==> config.mk <==
export PLATFORM = ihp-sg13g2
export DESIGN_NAME = axil_mem_arbiter_flat
export DESIGN_NICKNAME = d
export VERILOG_FILES = /design/src/rtl/axil_mem_pkg.sv /design/src/rtl/axil_mem_arbiter_if.sv /design/src/rtl/axil_addr_check.sv /design/src/rtl/axil_mem_arbiter.sv /design/src/flat_wrapper.sv
export SDC_FILE = /design/constraint.sdc
export NUM_CORES = 1
export LEC_CHECK = 0
export ABC_AREA = 1
export BUFFER_PORTS_ARGS = -buffer_cell sg13g2_buf_4
export CORE_MARGIN = 22
export CORE_UTILIZATION = 38
export CTS_CLUSTER_SIZE = 4
export DETAILED_ROUTE_END_ITERATION = 16
export GPL_ROUTABILITY_DRIVEN = 0
export PLACE_DENSITY = 0.86
export SYNTH_ARGS = -nofsm -noshare
export SYNTH_HDL_FRONTEND = slang
export SYNTH_SLANG_ARGS = --single-unit
==> constraint.sdc <==
create_clock -name clk_i -period 1.2 [get_ports clk_i]
set_input_delay 0.3 -clock clk_i [delete_from_list [all_inputs] [get_ports clk_i]]
set_output_delay 0.3 -clock clk_i [all_outputs]
set_load 0.005 [all_outputs]
==> src/rtl/axil_mem_pkg.sv <==
// Shared types for the AXI-Lite to single-port memory arbiter.
package axil_mem_pkg;

  localparam logic [1:0] RESP_OKAY   = 2'b00;
  localparam logic [1:0] RESP_SLVERR = 2'b10;

  typedef enum logic [1:0] {
    ST_IDLE,
    ST_RD_WAIT,
    ST_RD_RESP,
    ST_WR_RESP
  } state_e;

  typedef enum logic {
    GRANT_READ,
    GRANT_WRITE
  } grant_e;

endpackage

==> src/rtl/axil_mem_arbiter_if.sv <==
// AXI-Lite read/write channel bundle between the converter and the memory arbiter.
interface axil_mem_arbiter_if #(
  parameter int unsigned ADDR_WIDTH = 32,
  parameter int unsigned DATA_WIDTH = 64
);
  logic [ADDR_WIDTH-1:0]   aw_addr_i;
  logic                    aw_valid_i;
  logic                    aw_ready_o;
  logic [DATA_WIDTH-1:0]   w_data_i;
  logic [DATA_WIDTH/8-1:0] w_strb_i;
  logic                    w_valid_i;
  logic                    w_ready_o;
  logic [1:0]              b_resp_o;
  logic                    b_valid_o;
  logic                    b_ready_i;
  logic [ADDR_WIDTH-1:0]   ar_addr_i;
  logic                    ar_valid_i;
  logic                    ar_ready_o;
  logic [DATA_WIDTH-1:0]   r_data_o;
  logic [1:0]              r_resp_o;
  logic                    r_valid_o;
  logic                    r_ready_i;

  modport master (
    output aw_addr_i, aw_valid_i, w_data_i, w_strb_i, w_valid_i, b_ready_i,
           ar_addr_i, ar_valid_i, r_ready_i,
    input  aw_ready_o, w_ready_o, b_resp_o, b_valid_o, ar_ready_o,
           r_data_o, r_resp_o, r_valid_o
  );

  modport slave (
    input  aw_addr_i, aw_valid_i, w_data_i, w_strb_i, w_valid_i, b_ready_i,
           ar_addr_i, ar_valid_i, r_ready_i,
    output aw_ready_o, w_ready_o, b_resp_o, b_valid_o, ar_ready_o,
           r_data_o, r_resp_o, r_valid_o
  );
endinterface

==> src/rtl/axil_addr_check.sv <==
// Memory window check and byte-to-word address conversion for one AXI-Lite channel.
module axil_addr_check #(
  parameter logic [63:0] MEM_BASE   = 64'h1000,
  parameter int unsigned ADDR_WIDTH = 32,
  parameter int unsigned DATA_WIDTH = 64,
  parameter int unsigned MEM_AW     = 12
) (
  input  logic [ADDR_WIDTH-1:0] addr_i,
  output logic                  in_range_c,
  output logic [MEM_AW-1:0]     word_addr_c
);
  localparam int unsigned OFF_LSB = $clog2(DATA_WIDTH / 8);
  localparam int unsigned CMP_W   = 66;
  localparam logic [CMP_W-1:0] WIN_BYTES = CMP_W'(1) << (MEM_AW + OFF_LSB);

  logic [ADDR_WIDTH-1:0] offset;

  // Offset wraps at ADDR_WIDTH; the explicit lower-bound test rejects wrapped addresses.
  assign offset      = addr_i - ADDR_WIDTH'(MEM_BASE);
  assign in_range_c  = (CMP_W'(addr_i) >= CMP_W'(MEM_BASE)) && (CMP_W'(offset) < WIN_BYTES);
  assign word_addr_c = MEM_AW'(offset >> OFF_LSB);
endmodule

==> src/rtl/axil_mem_arbiter.sv <==
// One-outstanding-transaction scheduler between AXI-Lite and a 1-cycle-latency
// single-port memory, with read/write round-robin and window checking.
module axil_mem_arbiter
  import axil_mem_pkg::*;
#(
  parameter logic [63:0] MEM_BASE   = 64'h1000,
  parameter int unsigned ADDR_WIDTH = 32,
  parameter int unsigned DATA_WIDTH = 64,
  parameter int unsigned MEM_AW     = 12
) (
  input  logic                    clk_i,
  input  logic                    rst_i,
  axil_mem_arbiter_if.slave       bus,
  output logic                    mem_en_o,
  output logic                    mem_we_o,
  output logic [MEM_AW-1:0]       mem_addr_o,
  output logic [DATA_WIDTH/8-1:0] mem_be_o,
  output logic [DATA_WIDTH-1:0]   mem_wdata_o,
  input  logic [DATA_WIDTH-1:0]   mem_rdata_i
);
  localparam int unsigned BE_W = DATA_WIDTH / 8;

  state_e                state_q, state_d;
  grant_e                last_grant_q, last_grant_d;
  logic                  bubble_q, bubble_d;
  logic                  rd_ok_q, rd_ok_d;
  logic                  r_valid_q, r_valid_d;
  logic [DATA_WIDTH-1:0] r_data_q, r_data_d;
  logic [1:0]            r_resp_q, r_resp_d;
  logic                  b_valid_q, b_valid_d;
  logic [1:0]            b_resp_q, b_resp_d;

  logic              ar_in_range, aw_in_range;
  logic [MEM_AW-1:0] ar_word, aw_word;
  logic              wr_pend, can_grant, grant_rd, grant_wr;

  axil_addr_check #(
    .MEM_BASE(MEM_BASE), .ADDR_WIDTH(ADDR_WIDTH), .DATA_WIDTH(DATA_WIDTH), .MEM_AW(MEM_AW)
  ) u_ar_chk (
    .addr_i(bus.ar_addr_i), .in_range_c(ar_in_range), .word_addr_c(ar_word)
  );

  axil_addr_check #(
    .MEM_BASE(MEM_BASE), .ADDR_WIDTH(ADDR_WIDTH), .DATA_WIDTH(DATA_WIDTH), .MEM_AW(MEM_AW)
  ) u_aw_chk (
    .addr_i(bus.aw_addr_i), .in_range_c(aw_in_range), .word_addr_c(aw_word)
  );

  // Grant decision: only in IDLE after the post-response bubble; ties go opposite of last grant.
  always_comb begin
    wr_pend   = bus.aw_valid_i & bus.w_valid_i;
    can_grant = (state_q == ST_IDLE) & ~bubble_q & ~rst_i;
    grant_rd  = can_grant & bus.ar_valid_i & (~wr_pend | (last_grant_q == GRANT_WRITE));
    grant_wr  = can_grant & wr_pend & (~bus.ar_valid_i | (last_grant_q == GRANT_READ));
  end

  assign bus.ar_ready_o = grant_rd;
  assign bus.aw_ready_o = grant_wr;
  assign bus.w_ready_o  = grant_wr;

  always_comb begin
    mem_en_o    = 1'b0;
    mem_we_o    = 1'b0;
    mem_addr_o  = '0;
    mem_be_o    = '0;
    mem_wdata_o = '0;
    if (grant_wr && aw_in_range) begin
      mem_en_o    = 1'b1;
      mem_we_o    = 1'b1;
      mem_addr_o  = aw_word;
      mem_be_o    = BE_W'(bus.w_strb_i);
      mem_wdata_o = bus.w_data_i;
    end else if (grant_rd && ar_in_range) begin
      mem_en_o   = 1'b1;
      mem_addr_o = ar_word;
    end
  end

  always_comb begin
    state_d      = state_q;
    last_grant_d = last_grant_q;
    bubble_d     = 1'b0;
    rd_ok_d      = rd_ok_q;
    r_valid_d    = r_valid_q;
    r_data_d     = r_data_q;
    r_resp_d     = r_resp_q;
    b_valid_d    = b_valid_q;
    b_resp_d     = b_resp_q;
    unique case (state_q)
      ST_IDLE: begin
        if (grant_rd) begin
          last_grant_d = GRANT_READ;
          rd_ok_d      = ar_in_range;
          state_d      = ST_RD_WAIT;
        end else if (grant_wr) begin
          last_grant_d = GRANT_WRITE;
          b_resp_d     = aw_in_range ? RESP_OKAY : RESP_SLVERR;
          b_valid_d    = 1'b1;
          state_d      = ST_WR_RESP;
        end
      end
      // Out-of-range reads still pass through here so both outcomes share one latency.
      ST_RD_WAIT: begin
        r_data_d  = rd_ok_q ? mem_rdata_i : '0;
        r_resp_d  = rd_ok_q ? RESP_OKAY : RESP_SLVERR;
        r_valid_d = 1'b1;
        state_d   = ST_RD_RESP;
      end
      ST_RD_RESP: begin
        if (bus.r_ready_i) begin
          r_valid_d = 1'b0;
          bubble_d  = 1'b1;
          state_d   = ST_IDLE;
        end
      end
      ST_WR_RESP: begin
        if (bus.b_ready_i) begin
          b_valid_d = 1'b0;
          bubble_d  = 1'b1;
          state_d   = ST_IDLE;
        end
      end
      default: state_d = ST_IDLE;
    endcase
  end

  always_ff @(posedge clk_i) begin
    if (rst_i) begin
      state_q      <= ST_IDLE;
      last_grant_q <= GRANT_WRITE;
      bubble_q     <= 1'b0;
      rd_ok_q      <= 1'b0;
      r_valid_q    <= 1'b0;
      r_data_q     <= '0;
      r_resp_q     <= RESP_OKAY;
      b_valid_q    <= 1'b0;
      b_resp_q     <= RESP_OKAY;
    end else begin
      state_q      <= state_d;
      last_grant_q <= last_grant_d;
      bubble_q     <= bubble_d;
      rd_ok_q      <= rd_ok_d;
      r_valid_q    <= r_valid_d;
      r_data_q     <= r_data_d;
      r_resp_q     <= r_resp_d;
      b_valid_q    <= b_valid_d;
      b_resp_q     <= b_resp_d;
    end
  end

  assign bus.r_valid_o = r_valid_q;
  assign bus.r_data_o  = r_data_q;
  assign bus.r_resp_o  = r_resp_q;
  assign bus.b_valid_o = b_valid_q;
  assign bus.b_resp_o  = b_resp_q;
endmodule

==> src/flat_wrapper.sv <==
// flat-port wrapper written by rule: the top's interface ports become plain ports
module axil_mem_arbiter_flat import axil_mem_pkg::*;
#(
  parameter logic [63:0] MEM_BASE   = 64'h1000,
  parameter int unsigned ADDR_WIDTH = 32,
  parameter int unsigned DATA_WIDTH = 64,
  parameter int unsigned MEM_AW     = 12
)
  (clk_i, rst_i, mem_en_o, mem_we_o, mem_addr_o, mem_be_o, mem_wdata_o, mem_rdata_i, bus_aw_addr_i, bus_aw_valid_i, bus_w_data_i, bus_w_strb_i, bus_w_valid_i, bus_b_ready_i, bus_ar_addr_i, bus_ar_valid_i, bus_r_ready_i, bus_aw_ready_o, bus_w_ready_o, bus_b_resp_o, bus_b_valid_o, bus_ar_ready_o, bus_r_data_o, bus_r_resp_o, bus_r_valid_o);
  axil_mem_arbiter_if #(.ADDR_WIDTH(ADDR_WIDTH), .DATA_WIDTH(DATA_WIDTH)) bus_i ();
  input  logic clk_i;
  input  logic rst_i;
  output logic mem_en_o;
  output logic mem_we_o;
  output logic [MEM_AW-1:0] mem_addr_o;
  output logic [DATA_WIDTH/8-1:0] mem_be_o;
  output logic [DATA_WIDTH-1:0] mem_wdata_o;
  input  logic [DATA_WIDTH-1:0] mem_rdata_i;
  input wire logic [$bits(bus_i.aw_addr_i)-1:0] bus_aw_addr_i;
  input wire logic [$bits(bus_i.aw_valid_i)-1:0] bus_aw_valid_i;
  input wire logic [$bits(bus_i.w_data_i)-1:0] bus_w_data_i;
  input wire logic [$bits(bus_i.w_strb_i)-1:0] bus_w_strb_i;
  input wire logic [$bits(bus_i.w_valid_i)-1:0] bus_w_valid_i;
  input wire logic [$bits(bus_i.b_ready_i)-1:0] bus_b_ready_i;
  input wire logic [$bits(bus_i.ar_addr_i)-1:0] bus_ar_addr_i;
  input wire logic [$bits(bus_i.ar_valid_i)-1:0] bus_ar_valid_i;
  input wire logic [$bits(bus_i.r_ready_i)-1:0] bus_r_ready_i;
  output wire logic [$bits(bus_i.aw_ready_o)-1:0] bus_aw_ready_o;
  output wire logic [$bits(bus_i.w_ready_o)-1:0] bus_w_ready_o;
  output wire logic [$bits(bus_i.b_resp_o)-1:0] bus_b_resp_o;
  output wire logic [$bits(bus_i.b_valid_o)-1:0] bus_b_valid_o;
  output wire logic [$bits(bus_i.ar_ready_o)-1:0] bus_ar_ready_o;
  output wire logic [$bits(bus_i.r_data_o)-1:0] bus_r_data_o;
  output wire logic [$bits(bus_i.r_resp_o)-1:0] bus_r_resp_o;
  output wire logic [$bits(bus_i.r_valid_o)-1:0] bus_r_valid_o;
  assign bus_i.aw_addr_i = bus_aw_addr_i;
  assign bus_i.aw_valid_i = bus_aw_valid_i;
  assign bus_i.w_data_i = bus_w_data_i;
  assign bus_i.w_strb_i = bus_w_strb_i;
  assign bus_i.w_valid_i = bus_w_valid_i;
  assign bus_i.b_ready_i = bus_b_ready_i;
  assign bus_i.ar_addr_i = bus_ar_addr_i;
  assign bus_i.ar_valid_i = bus_ar_valid_i;
  assign bus_i.r_ready_i = bus_r_ready_i;
  assign bus_aw_ready_o = bus_i.aw_ready_o;
  assign bus_w_ready_o = bus_i.w_ready_o;
  assign bus_b_resp_o = bus_i.b_resp_o;
  assign bus_b_valid_o = bus_i.b_valid_o;
  assign bus_ar_ready_o = bus_i.ar_ready_o;
  assign bus_r_data_o = bus_i.r_data_o;
  assign bus_r_resp_o = bus_i.r_resp_o;
  assign bus_r_valid_o = bus_i.r_valid_o;
  axil_mem_arbiter #(.MEM_BASE(MEM_BASE), .ADDR_WIDTH(ADDR_WIDTH), .DATA_WIDTH(DATA_WIDTH), .MEM_AW(MEM_AW)) u_core (.clk_i(clk_i), .rst_i(rst_i), .bus(bus_i), .mem_en_o(mem_en_o), .mem_we_o(mem_we_o), .mem_addr_o(mem_addr_o), .mem_be_o(mem_be_o), .mem_wdata_o(mem_wdata_o), .mem_rdata_i(mem_rdata_i));
endmodule
### After elaboration in Yosys (flattened, before gate mapping)

Index checks and enable logic that the tools add are counted.

| word-level totals | value |
|---|---|
| output and inout bits | 159 |
| input bits | 207 |
| flip-flop bits (word level) | 75 |

| operators by class | value |
|---|---|
| equality and inequality tests | 8 |
| $add $sub $neg | 2 |
| reduce and logical (&&, ||, !) cells | 14 |
| mux-type cells | 25 |
| bitwise logic cells | 15 |
| magnitude comparators | 4 |

Operator list:

| cell | number |
|---|---|
| 64-bit two-way mux | 2 |
| 32-bit by 13-bit >= comparator with 1-bit output (second input constant) | 2 |
| 32-bit by 16-bit less-than comparator with 1-bit output (second input constant) | 2 |
| 32-bit by 13-bit subtractor with 32-bit output (second input constant) | 2 |
| 12-bit two-way mux | 2 |
| 2-bit two-way mux | 6 |
| 1-bit two-way mux | 10 |
| 8-bit two-way mux | 1 |
| 2-bit one-hot mux with 4 select lines | 1 |
| 1-bit bitwise AND | 7 |
| 2-bit inequality test (second input constant) | 3 |
| 1-bit inverter | 6 |
| 1-bit one-hot mux with 2 select lines | 3 |
| 2-bit AND reduction | 3 |
| 3-bit AND reduction | 2 |
| 2-bit nonzero test | 3 |
| 2-bit == test (second input constant) | 2 |
| 1-bit logical AND | 4 |
| 4-bit AND reduction | 1 |
| 3-bit by 1-bit inequality test with 1-bit output (second input constant) | 1 |
| 2-bit by 1-bit == test with 1-bit output (second input constant) | 1 |
| 2-bit zero test | 1 |
| 2-bit by 1-bit inequality test with 1-bit output (second input constant) | 1 |
| 1-bit bitwise OR | 2 |

### Logic depth before layout (Yosys ltp)

Gate-level depths: netlist of the first run.

| logic depth | value |
|---|---|
| depth after elaboration | 8 |
| gate-level depth with buffers | 9 |

### Cells and area by module

A second synthesis of the first run with hierarchy kept.

| unflattened totals | value |
|---|---|
| cells, all modules | 459 |
| area, all modules | 6932.2 um2 |

By module, submodules not included:

| module | area an instance (um2) | times used | cells each |
|---|---|---|---|
| axil_mem_arbiter | 6416.9 | 1 | 395 |
| axil_addr_check | 257.6 | 2 | 32 |

### Least setup slack after synthesis of the first run

OpenSTA, ideal clock, no wires.

| timing path | value |
|---|---|
| path kind | input -> output |
| start point | input rst_i |
| end point | output mem_wdata_o[10] |
| data arrival time | 0.955 ns |
| slack | -0.055 ns |
| stages on the path | 9 |
| required time | 0.900 ns |
| cell sequence | buf_8 -> nor2_1 -> and2_1 -> nand2_2 -> inv_4 -> nand2_2 -> buf_8 -> buf_8 -> nor2b_2 |

| between the ends | value |
|---|---|
| longest elaborated chain between the ends | 6 |

RTL lines:

| item | line | RTL |
|---|---|---|
| from (decl) | flat_wrapper.sv:12 | `input logic rst_i;` |
| 1-bit inverter | axil_mem_arbiter.sv:52 | `can_grant = (state_q == ST_IDLE) & ~bubble_q & ~rst_i;` |
| 1-bit bitwise AND | axil_mem_arbiter.sv:52 |  |
| 1-bit bitwise AND (2 in a row) | axil_mem_arbiter.sv:54 | `grant_wr = can_grant & wr_pend & (~bus.ar_valid_i \| (last_grant_q == GRANT_READ));` |
| 1-bit logical AND | axil_mem_arbiter.sv:67 | `if (grant_wr && aw_in_range) begin` |
| 64-bit two-way mux | axil_mem_arbiter.sv:67 |  |
| to (decl) | flat_wrapper.sv:17 | `output logic [DATA_WIDTH-1:0] mem_wdata_o;` |

No other way between the ends.

### Final worst setup path of the first run

| timing path | value |
|---|---|
| start point | input bus_aw_addr_i[22] |
| end point | output mem_wdata_o[24] |

| between the ends | value |
|---|---|
| longest elaborated chain between the ends | 5 |
| elaborated cells on any way between the ends | 6 |
| those cells by class | add/sub: 1; order compare: 2; mux: 1; reduce/logical: 2 |

RTL lines:

| item | line | RTL |
|---|---|---|
| from (decl) | flat_wrapper.sv:19 | `input wire logic [$bits(bus_i.aw_addr_i)-1:0] bus_aw_addr_i;` |
| 32-bit by 13-bit subtractor with 32-bit output | axil_addr_check.sv:19 | `assign offset = addr_i - ADDR_WIDTH'(MEM_BASE);` |
| 32-bit by 16-bit less-than comparator with 1-bit output | axil_addr_check.sv:20 | `assign in_range_c = (CMP_W'(addr_i) >= CMP_W'(MEM_BASE)) && (CMP_W'(offset) < WIN_BYTES);` |
| 1-bit logical AND * | axil_addr_check.sv:20 |  |
| 1-bit logical AND * | axil_mem_arbiter.sv:67 |  |
| 64-bit two-way mux * | axil_mem_arbiter.sv:67 |  |

Mark *: on every way between the ends. The rest lies on a longest branch, timed or not.

==> results.md, run 1 <==
- Status: finished with violations
- Failing checks: fanout limit, setup timing
- Cell Area, Synth: 0.00725 mm²
- Buf/Inv on CP: 4
- Delay-heaviest family, CP: simple AND/OR/NAND/NOR gates
- First-pass GRT wire length: 44000 µm
- Worst-case clock skew: 0.00485 ns
- Compound-Gate Fraction of Synth Area: around 11%
- Number of setup violations in the final report: 89
- Pwr Total: 5.72 mW
- Largest family of logic cells by synthesized area: simple AND/OR/NAND/NOR gates
- CTS tree: done
- H-tree Lvls: 4
- Seq cells post-synth: 73
- Xor/xnor share of the synthesized area: 1.00%
- Post-DP Area: 0.0135 mm²
- Hold crit path type: in -> reg
- Via count: 4889
- VDD IR max: just under 8 mV
- GRT overflow: 0
- DRC: 0
- Fin nets: 1190
- Reg-to-reg endpoint: u_core.bus.r_data_o[40]
- Max cap viols: 0
- Hold path endpoint: u_core.bus.r_data_o[56]
- Detailed Routing Iterations Pass 1: 5
- WHS: 0.156 ns
- Leak: 448 nW
- Fmax: 0.613 GHz
- Max-slew violation count: 0
- Worst-path clk slew: roughly 0.03 ns
- Final hold vios: 0
- Num rows: 36
- RR Startpoint: u_core.state_q[1]
- Routed wire length: slightly above 30000 µm
- Drt wl/cell: 31.2 µm
- Fin area: 0.0144 mm²
- Initial antenna violation count: 0
- Placement Setup Slack: -0.343 ns
- Max incr delay on CP: 0.13 ns
- Most frequent cells in the layout: buf_4, nor2_1, tiehi
- DP Wirelength: 26600 µm
- Worst skew pair latency: 0.33 ns
- Reg-to-reg setup timing slack: about 0.070 ns
- Crit end category: primary output
- Critical Path AT: roughly 1.3 ns
- Final non-filler cell total: just under 1000
- Gate Count Post-Synth: ~460
- Dpl cells: 956
- Final worst slack: -0.432 ns
- TritonCTS Sinks: 73
- Clock root buffer: buf_4
- Largest net degree at the start of global routing: 17
- Post-synthesis simple-gate area fraction: around a third
- Core area: 0.0187 mm²
- Critical Path RT: 0.90 ns
- IO Pins: about 370
- CTS max path bufs: 2
- Slew margin rel.: 92.4%
- Die Area: about 0.033 mm²
- Hold Crit Depth: 3
- Total Routing Usage GR: between 10% and 20%
- Share of layout cells above drive strength 1: 50.9%
- Yosys cell types: 24
- Die width: 182 µm
- Die height: 182 µm
- Critical Path Stages: 11
- Post-DRT Antenna Nets: 0
- Final Util: 77.0%
- Max-fanout violation count: 1
- I/O Buffers: 357
- Setup tns final: -33.96 ns
- Setup CP Type: in -> out
- Crit path max-delay cell type: nand2_2
- Pwr dens: 396 mW/mm²
- Total CTS buffers: 17
- CP startpoint kind: primary input
- Via/cell ratio: roughly 4.9
- Fin crit share: 136%
- RSZ-0062 raised after global routing: true
- Filler Cells Inserted: 719
- Syn. warnings: 1
- HP Start: mem_rdata_i[56]
- Crit-path cells: buf_4 -> nor2_1 -> nand2_1 -> nor2_2 -> nand2_2 -> nor2_2 -> nand2_2 -> buf_8 -> buf_8 -> nor2b_2 -> buf_4
- Register area share after synthesis: 49.3%
- N_diodes: 0
- Crit path max fanout: 8
- Least-Margin Pin Slew: 0.190 ns
- Initial core utilization: 38.7%
- Initial DRC Count: approximately 330
- Vias in the first global route: 5303
- Worst reg2reg path depth: 8
- Leading cell type in the layout, fill and taps excluded: buf_4
- Avg Cell Area, Syn: about 16 µm²
- Tapcell Cnt: 0
- Final worst path period need: 1.63 ns
- Layout area overhead: 99.0%
- Mux contribution to synthesized area: 0%
-- per-layer routing --
layer	wire (µm)	global-route usage [%]
Metal4	795	0.394
Metal5	1	0
Metal2	14500	28.2
Metal3	15500	21.6
-- repair_timing --
action / in CTS / in global routing
resized for setup: 35 / 38
setup endpoints to repair: 96 / 152
gates cloned: 0 / 0
setup buffers: 6 / 2
pin swaps: 1 / 2
hold endpoints to repair: 0 / 0
hold buffers: 0 / 0
-- report_power, final --
group | total [mW] | switching [mW] | internal, mW
clock | 1.65 | 0.633 | 1.02
sequential | 3.32 | 0.00929 | 3.32
combinational | 0.743 | 0.247 | 0.496
-- final cells by class --
type                            count  area (µm²)  area share [%]
Tie cell                           75         544            3.77
Sequential cell                    73        3580            24.8
Inverter                           11        67.1           0.465
Multi-Input combinational cell    336        3240            22.4
Timing Repair Buffer              469        6580            45.6
Clock inverter                      7        38.1           0.264
Clock buffer                       17         392            2.72
-- synthesized netlist by cell type (all sizes together) --
library cell | count | share of area [%]
nand2b | 2 | 0.25
nor2b | 75 | 12
tielo | 1 | 0.10
inv | 11 | 0.90
tiehi | 1 | 0.10
nor3 | 1 | 0.13
dfrbpq | 73 | 49
and2 | 3 | 0.38
nor2 | 106 | 11
a22oi | 64 | 9.6
o21ai | 4 | 0.50
xnor2 | 5 | 1.0
a21oi | 6 | 0.75
buf | 37 | 5.9
nand2 | 42 | 4.4
nand3b | 2 | 0.35
nand3 | 26 | 3.3
-- logic make-up (layout without fill, tap and decap cells) --
group	Yosys count	count (layout)
AOI/OAI and AO/OA	74	74
other	2	75
xor gates and xnor gates	5	5
buffers and inverters	48	504
and+or+nand+nor	257	257
DFF	73	73
-- state kept, by name, summed over array words and instances (netlist names) --
name and count:
u_core.bus.r_data_o 64, u_core.state_q 2, u_core.bubble_q 1, u_core.bus.b_resp_o 1
u_core.bus.b_valid_o 1, u_core.bus.r_resp_o 1, u_core.bus.r_valid_o 1, u_core.last_grant_q 1
u_core.rd_ok_q 1
-- how the worst max path moves through the flow --
stage / from / end
after floorplan: rst_i / mem_wdata_o[10]
after global placement: bus_aw_addr_i[23] / mem_be_o[1]
after detailed placement: bus_aw_addr_i[21] / mem_be_o[1]
after CTS: u_core.state_q[0] / mem_wdata_o[38]
after global routing: bus_aw_addr_i[22] / mem_wdata_o[15]
final: bus_aw_addr_i[22] / mem_wdata_o[24]
-- worst register-to-register path, stage delays in order, from the launching register on --
cell and delay [ns]:
dfrbpq_1 0.19, buf_1 0.13, nor2_2 0.08, inv_2 0.05, buf_4 0.13, buf_2 0.12
buf_1 0.13, a22oi_1 0.10, nor2_1 0.07
Note: power is estimated with default switching activity, not from simulation.
==> inputs of run 2 (changes only) <==
--- a/config.mk
+++ b/config.mk
@@ -8,11 +8,13 @@
 export ABC_AREA = 1
 export BUFFER_PORTS_ARGS = -buffer_cell sg13g2_buf_4
 export CORE_MARGIN = 22
-export CORE_UTILIZATION = 38
+export CORE_UTILIZATION = 37
 export CTS_CLUSTER_SIZE = 4
 export DETAILED_ROUTE_END_ITERATION = 16
 export GPL_ROUTABILITY_DRIVEN = 0
 export PLACE_DENSITY = 0.86
+export SETUP_SLACK_MARGIN = 0.3
 export SYNTH_ARGS = -nofsm -noshare
 export SYNTH_HDL_FRONTEND = slang
+export SYNTH_HIERARCHICAL = 1
 export SYNTH_SLANG_ARGS = --single-unit
==> results.md, run 2 <==
- Least-Margin Pin Slew: 0.196 ns (+0.00574 ns)
- Crit path max fanout: 2 (-6)
- Via count: 5960 (+22%)
- Initial DRC Count: 524 (+60%)
- N_diodes: 0 (unchanged)
- I/O Buffers: 357 (unchanged)
- Metal4 wire len: 3100 µm (+290%)
- Fmax: 0.514 GHz (-16%)
- Count leader, synth: nor2_1
- Crit-path cells: buf_8 -> nor2_2 -> buf_1 -> buf_1 -> buf_2 -> buf_2 -> buf_1 -> buf_2 -> buf_1 -> buf_1 -> buf_1 -> buf_2 -> buf_2 -> buf_2 -> buf_1 -> buf_2 -> buf_1 -> buf_1 -> buf_1 -> buf_1 -> nand3_1 -> a21oi_1 -> nor2b_1
- Clock root buffer: buf_4
- Share of layout cells above drive strength 1: 58.7% (+7.8 points)
- Die width: 181 µm (-0.68%)
- Xor/xnor share of the synthesized area: 1.26% (+0.26 points)
- Tapcell Cnt: 0 (unchanged)
- Reg-to-reg setup timing slack: -0.75 ns (-0.82 ns)
- Fin area: 0.0169 mm² (+17%)
- H-tree Lvls: 4 (unchanged)
- Fin crit share: 162% (+26 points)
- CTS tree: done
- Critical Path AT: 2.16 ns (+0.83 ns)
- Setup CP Type: reg -> reg
- Max cap viols: 0 (unchanged)
- Crit path max-delay cell type: dfrbpq_2
- Gate Count Post-Synth: 459 (unchanged)
- Crit end category: flop
- Largest net degree at the start of global routing: 17 (unchanged)
- RSZ-0062 raised after global routing: true
- Final hold vios: 0 (unchanged)
- Leak: 380 nW (-15%)
- Max-slew violation count: 0 (unchanged)
- Final worst path period need: 1.95 ns (+0.314 ns)
- Seq cells post-synth: 73 (unchanged)
- Compound-Gate Fraction of Synth Area: 12.8% (+1.9 points)
- Vias in the first global route: 5293 (-0.19%)
- Avg Cell Area, Syn: 15.1 µm² (-4.4%)
- Detailed Routing Iterations Pass 1: 5 (unchanged)
- Top sig layer: Metal5
- Drt wl/cell: 38.8 µm (+24%)
- Pwr Total: 6.08 mW (+6.2%)
- Register area share after synthesis: 51.6% (+2.3 points)
- RR Startpoint: u_core/state_q[0]
- Critical Path Most Common Cell: buf_1
- Buf/Inv on CP: 19 (+15)
- Most frequent cells in the layout: buf_4, buf_8, buf_1
- TritonCTS Sinks: 73 (unchanged)
- Status: finished with violations
- Worst reg2reg path depth: 23 (+15)
- Pwr dens: 359 mW/mm² (-9.4%)
- Via/cell ratio: 5.60 (+13%)
- Mux contribution to synthesized area: 0% (unchanged)
- DRT Metal2 WL: 20000 µm (+38%)
- WHS: 0.151 ns (-0.00523 ns)
- Most instantiated cells after synthesis: nor2_1, nor2b_1, dfrbpq_1
- Cell Area, Synth: 0.00693 mm² (-4.4%)
- HP Start: mem_rdata_i[54]
- GRT overflow: 0 (unchanged)
- Die height: 181 µm (-0.68%)
- Number of setup violations in the final report: 150 (+69%)
- Max reg flops: 64 (unchanged)
- Final worst slack: -0.746 ns (-0.314 ns)
- Worst-case clock skew: 0.00528 ns (+0.000430 ns)
- VDD IR max: 16.0 mV (+100%)
- Layout area overhead: 144%
- Num rows: 36 (unchanged)
- IO Pins: 366 (unchanged)
- Post-DRT Antenna Nets: 0 (unchanged)
- Critical Path RT: 1.42 ns (+0.52 ns)
- Total Routing Usage GR: 13.3% (+0.99 points)
- Worst-path clk slew: 0.03 ns (about the same)
- Post-DP Area: 0.0131 mm² (-3.0%)
- Critical Path Stages: 23 (+12)
- Slew margin rel.: 92.2% (-0.23 points)
- Hold path endpoint: u_core/bus.r_data_o[54]
- Yosys cell types: 21 (-13%)
- Ranking of synthesized cells by area: dfrbpq_1, a22oi_1, nor2b_1
- Max incr delay on CP: 0.20 ns (+0.07 ns)
- WL Metal3: 18100 µm (+17%)
- Reg-to-reg endpoint: u_core/state_q[1]
- First-pass GRT wire length: 46200 µm (+4.8%)
- DRC: 0 (unchanged)
- Post-synthesis simple-gate area fraction: 25.3% (-6.5 points)
- Initial core utilization: 37.3% (-1.4 points)
- Initial antenna violation count: 0 (unchanged)
- Routed wire length: 41300 µm (+34%)
- Top cell type's share of synthesized area: 51.6% (+2.3 points)
- Fin nets: 1267 (+6.5%)
- CP startpoint kind: flop
- Syn. warnings: 6 (+5)
- Worst skew pair latency: 0.34 ns (about the same)
- Top_reg_cell synth: dfrbpq_1
- Hold Crit Depth: 3 (unchanged)
- Die Area: 0.0327 mm² (-1.4%)
- Leading cell type in the layout, fill and taps excluded: buf_4
- Cell taking the most area after synthesis: dfrbpq_1
- DP Wirelength: 26500 µm (-0.53%)
- Total CTS buffers: 17 (unchanged)
- Max-fanout violation count: 1 (unchanged)
- Largest family of logic cells by synthesized area: simple AND/OR/NAND/NOR gates
- Core area: 0.0186 mm² (-0.70%)
- Failing checks: fanout limit, setup timing
- Hold crit path type: in -> reg
- Delay-heaviest family, CP: buffers and inverters
- CTS max path bufs: 2 (unchanged)
-- run 2: cell families (layout without fill, tap and decap cells) --
family | after synthesis | count (layout)
AO/OA/AOI/OAI | 85 | 85
flip-flops | 73 | 73
buffers and inverters | 77 | 610
other | 2 | 75
XOR/XNOR | 6 | 6
AND/OR/NAND/NOR | 216 | 216
-- run 2: worst max-delay path by stage --
stage / to / start / slack, ns
after global routing: u_core/state_q[1] / u_core/state_q[0] / -0.83
after CTS: mem_addr_o[11] / u_core/state_q[0] / -0.45
after detailed placement: mem_wdata_o[51] / bus_aw_addr_i[25] / -0.39
final: u_core/state_q[1] / u_core/state_q[0] / -0.75
after global placement: mem_wdata_o[43] / bus_aw_addr_i[26] / -0.34
after floorplan: mem_wdata_o[10] / rst_i / -0.06
-- run 2: stage by stage --
stage / TNS, ns / std cells / setup WS [ns] / util (%)
6_report: -58.32 / 1065 / -0.746 / 90.9
5_1_grt: -69.46 / 1065 / -0.834 / 90.9
4_1_cts: -34.56 / 985 / -0.450 / 77.3
3_5_place_dp: -29.66 / 915 / -0.392 / 70.1
3_3_place_gp: -25.61 / 915 / -0.336 / 70.1
2_1_floorplan: -4.39 / 532 / -0.0622 / -
-- run 2: area by class of cell --
cell class,count,area (µm²)
sequential,73,3700
fill,453,1700
clock inverter,7,38.1
inverter,24,151
tie,75,544
multi-input combinational,307,3090
clock buffer,17,392
timing repair buffer,562,9010
-- run 2: repair_timing --
action / in CTS / in global routing
endpoints found under the setup margin: 224 / 228
gates resized for setup: 103 / 252
setup buffers: 46 / 80
pin swaps: 8 / 32
hold endpoints to repair: 0 / 0
hold buffers: 0 / 0
-- run 2: routing by layer --
metal,GRT usage [%],vias up
Metal2,31.5,2894
Metal1,-,2672
Metal4,0.864,8
Metal3,22.2,386
Metal5,0,-
-- run 2: report_power, final --
part | switching (mW) | internal [mW] | total (mW)
Clock | 0.718 | 1.02 | 1.74
Sequential | 0.0121 | 3.33 | 3.34
Combinational | 0.361 | 0.633 | 0.994
-- run 2: worst register-to-register path, stage by stage (launching register included) --
cell and delay, ns:
dfrbpq_2 0.20, buf_8 0.08, nor2_2 0.07, buf_1 0.08, buf_1 0.07, buf_2 0.08
buf_2 0.07, buf_1 0.07, buf_2 0.08, buf_1 0.06, buf_1 0.07, buf_1 0.07
buf_2 0.07, buf_2 0.07, buf_2 0.07, buf_1 0.07, buf_2 0.07, buf_1 0.06
buf_1 0.06, buf_1 0.06, buf_1 0.06, nand3_1 0.08, a21oi_1 0.11, nor2b_1 0.06
==> inputs of run 3 (changes only) <==
--- a/config.mk
+++ b/config.mk
@@ -7,6 +7,7 @@
 export LEC_CHECK = 0
 export ABC_AREA = 1
 export BUFFER_PORTS_ARGS = -buffer_cell sg13g2_buf_4
+export CORE_ASPECT_RATIO = 2
 export CORE_MARGIN = 22
 export CORE_UTILIZATION = 37
 export CTS_CLUSTER_SIZE = 4
==> results.md, run 3 (same netlist as run 2, synthesis figures left out) <==
- Worst-path clk slew: 0.03 ns (about the same)
- DRT Metal2 WL: 20900 µm (+4.2%)
- Pwr Total: 7.21 mW (+19%)
- Top sig layer: Metal5
- TritonCTS Sinks: 73 (unchanged)
- Die height: 238 µm (+31%)
- Die width: 141 µm (-22%)
- Final worst path period need: 1.74 ns (-0.205 ns)
- Max-slew violation count: 0 (unchanged)
- Critical Path AT: 1.44 ns (-0.72 ns)
- Pwr dens: 438 mW/mm² (+22%)
- Crit end category: primary output
- Initial core utilization: 37.3% (about the same)
- CP startpoint kind: primary input
- Share of layout cells above drive strength 1: 58.6% (-0.095 points)
- H-tree Lvls: 4 (unchanged)
- Initial antenna violation count: 0 (unchanged)
- Crit path max fanout: 8 (+6)
- Final worst slack: -0.540 ns (+0.205 ns)
- Core area: 0.0186 mm² (about the same)
- Hold Crit Depth: 3 (unchanged)
- Critical Path RT: 0.90 ns (-0.52 ns)
- Status: finished with violations
- Worst-case clock skew: 0.00992 ns (+0.00464 ns)
- Fmax: 0.575 GHz (+12%)
- Initial DRC Count: 709 (+35%)
- Worst reg2reg path depth: 21 (-8.7%)
- CTS tree: done
- CTS max path bufs: 2 (unchanged)
- Total CTS buffers: 17 (unchanged)
- Die Area: 0.0335 mm² (+2.2%)
- I/O Buffers: 357 (unchanged)
- GRT overflow: 0 (unchanged)
- Slew margin rel.: 91.5% (-0.70 points)
- WL Metal3: 17400 µm (-4.2%)
- Largest net degree at the start of global routing: 17 (unchanged)
- Leak: 391 nW (+3.0%)
- Leading cell type in the layout, fill and taps excluded: buf_4
- Failing checks: fanout limit, setup timing
- VDD IR max: 15.3 mV (-4.3%)
- Max reg flops: 64 (unchanged)
- Most frequent cells in the layout: buf_4, buf_1, buf_8
- Fin crit share: 145% (-17 points)
- HP Start: mem_rdata_i[30]
- Via/cell ratio: 5.97 (+6.6%)
- Tapcell Cnt: 0 (unchanged)
- Layout area overhead: 138%
- DP Wirelength: 27800 µm (+5.1%)
- Number of setup violations in the final report: 104 (-31%)
- Drt wl/cell: 41.8 µm (+7.8%)
- Post-DRT Antenna Nets: 0 (unchanged)
- Metal4 wire len: 5040 µm (+63%)
- RR Startpoint: u_core/last_grant_q
- Total Routing Usage GR: 14.2% (+0.88 points)
- Max-fanout violation count: 1 (unchanged)
- Final hold vios: 0 (unchanged)
- Clock root buffer: buf_8
- First-pass GRT wire length: 48100 µm (+4.3%)
- Least-Margin Pin Slew: 0.213 ns (+0.0175 ns)
- Final Util: 88.6% (-2.3 points)
- Via count: 6183 (+3.7%)
- Worst skew pair latency: 0.30 ns (-0.04 ns)
- RSZ-0062 raised after global routing: true
- Hold crit path type: in -> reg
- Setup CP Type: in -> out
- Vias in the first global route: 5143 (-2.8%)
- Fin nets: 1238 (-2.3%)
- N_diodes: 0 (unchanged)
- Num rows: 51 (+42%)
- Max cap viols: 0 (unchanged)
- Critical path startpoint: bus_aw_addr_i[16]
- Filler Cells Inserted: 486 (+7.3%)
- Routed wire length: 43300 µm (+4.8%)
- DRC: 0 (unchanged)
- Detailed Routing Iterations Pass 1: 5 (unchanged)
- IO Pins: 366 (unchanged)
-- run 3: worst paths after layout --
path,slack [ns],endpoint
min reg2reg,0.35,u_core/bus.r_data_o[4]
max,-0.54,mem_addr_o[4]
max reg2reg,-0.53,u_core/state_q[1]
min,0.20,u_core/bus.r_data_o[30]
-- run 3: final cells by class --
| cell class | count | area [µm²] | share of cell area [%] |
|---|---|---|---|
| Tie cell | 75 | 544 | 3.30 |
| Timing Repair Buffer | 533 | 8230 | 50.0 |
| Multi-Input combinational cell | 307 | 3060 | 18.6 |
| Clock buffer | 17 | 749 | 4.55 |
| Clock inverter | 7 | 38.1 | 0.231 |
| Sequential cell | 73 | 3700 | 22.4 |
| Inverter | 24 | 158 | 0.958 |
-- run 3: through the flow --
| stage | hold WS [ns] | instances | setup TNS, ns | worst slack [ns] | cell area [µm²] |
|---|---|---|---|---|---|
| 6_report | 0.197 | 1036 | -42.87 | -0.540 | 16500 |
| 5_1_grt | 0.157 | 1036 | -52.27 | -0.641 | 16500 |
| 4_1_cts | 0.172 | 970 | -30.08 | -0.359 | 15000 |
| 3_5_place_dp | 0.305 | 911 | -28.31 | -0.360 | 12900 |
| 3_3_place_gp | 0.294 | 911 | -25.89 | -0.335 | 12900 |
| 2_1_floorplan | 0.280 | 532 | -4.39 | -0.0622 | 7710 |
-- run 3: per-layer routing --
layer / global-route usage, % / up-vias
Metal1: - / 2621
Metal4: 1.64 / 8
Metal3: 21.0 / 508
Metal5: 0 / -
Metal2: 36.1 / 3046
-- run 3: report_power, final --
part	total, mW	internal, mW	switching (mW)
registers	3.35	3.34	0.0138
clock network	2.92	2.01	0.908
logic	0.942	0.600	0.342
total	7.21	5.95	1.26
-- run 3: timing repair --
action / 4_1_cts / 5_1_grt
setup endpoints to repair: 195 / 225
pin swaps: 43 / 9
gates resized for setup: 161 / 156
cloned: 0 / 0
hold buffers: 0 / 0
setup buffers: 35 / 66
-- run 3: critical path: stages --
cell and delay, ns:
buf_4 0.06, nor2_1 0.10, nand2_1 0.08, nor2_1 0.08, nand2_1 0.07, nor2_1 0.11
nand2_2 0.18, inv_4 0.07, buf_8 0.09, nand2_1 0.08, o21ai_1 0.08, buf_4 0.14
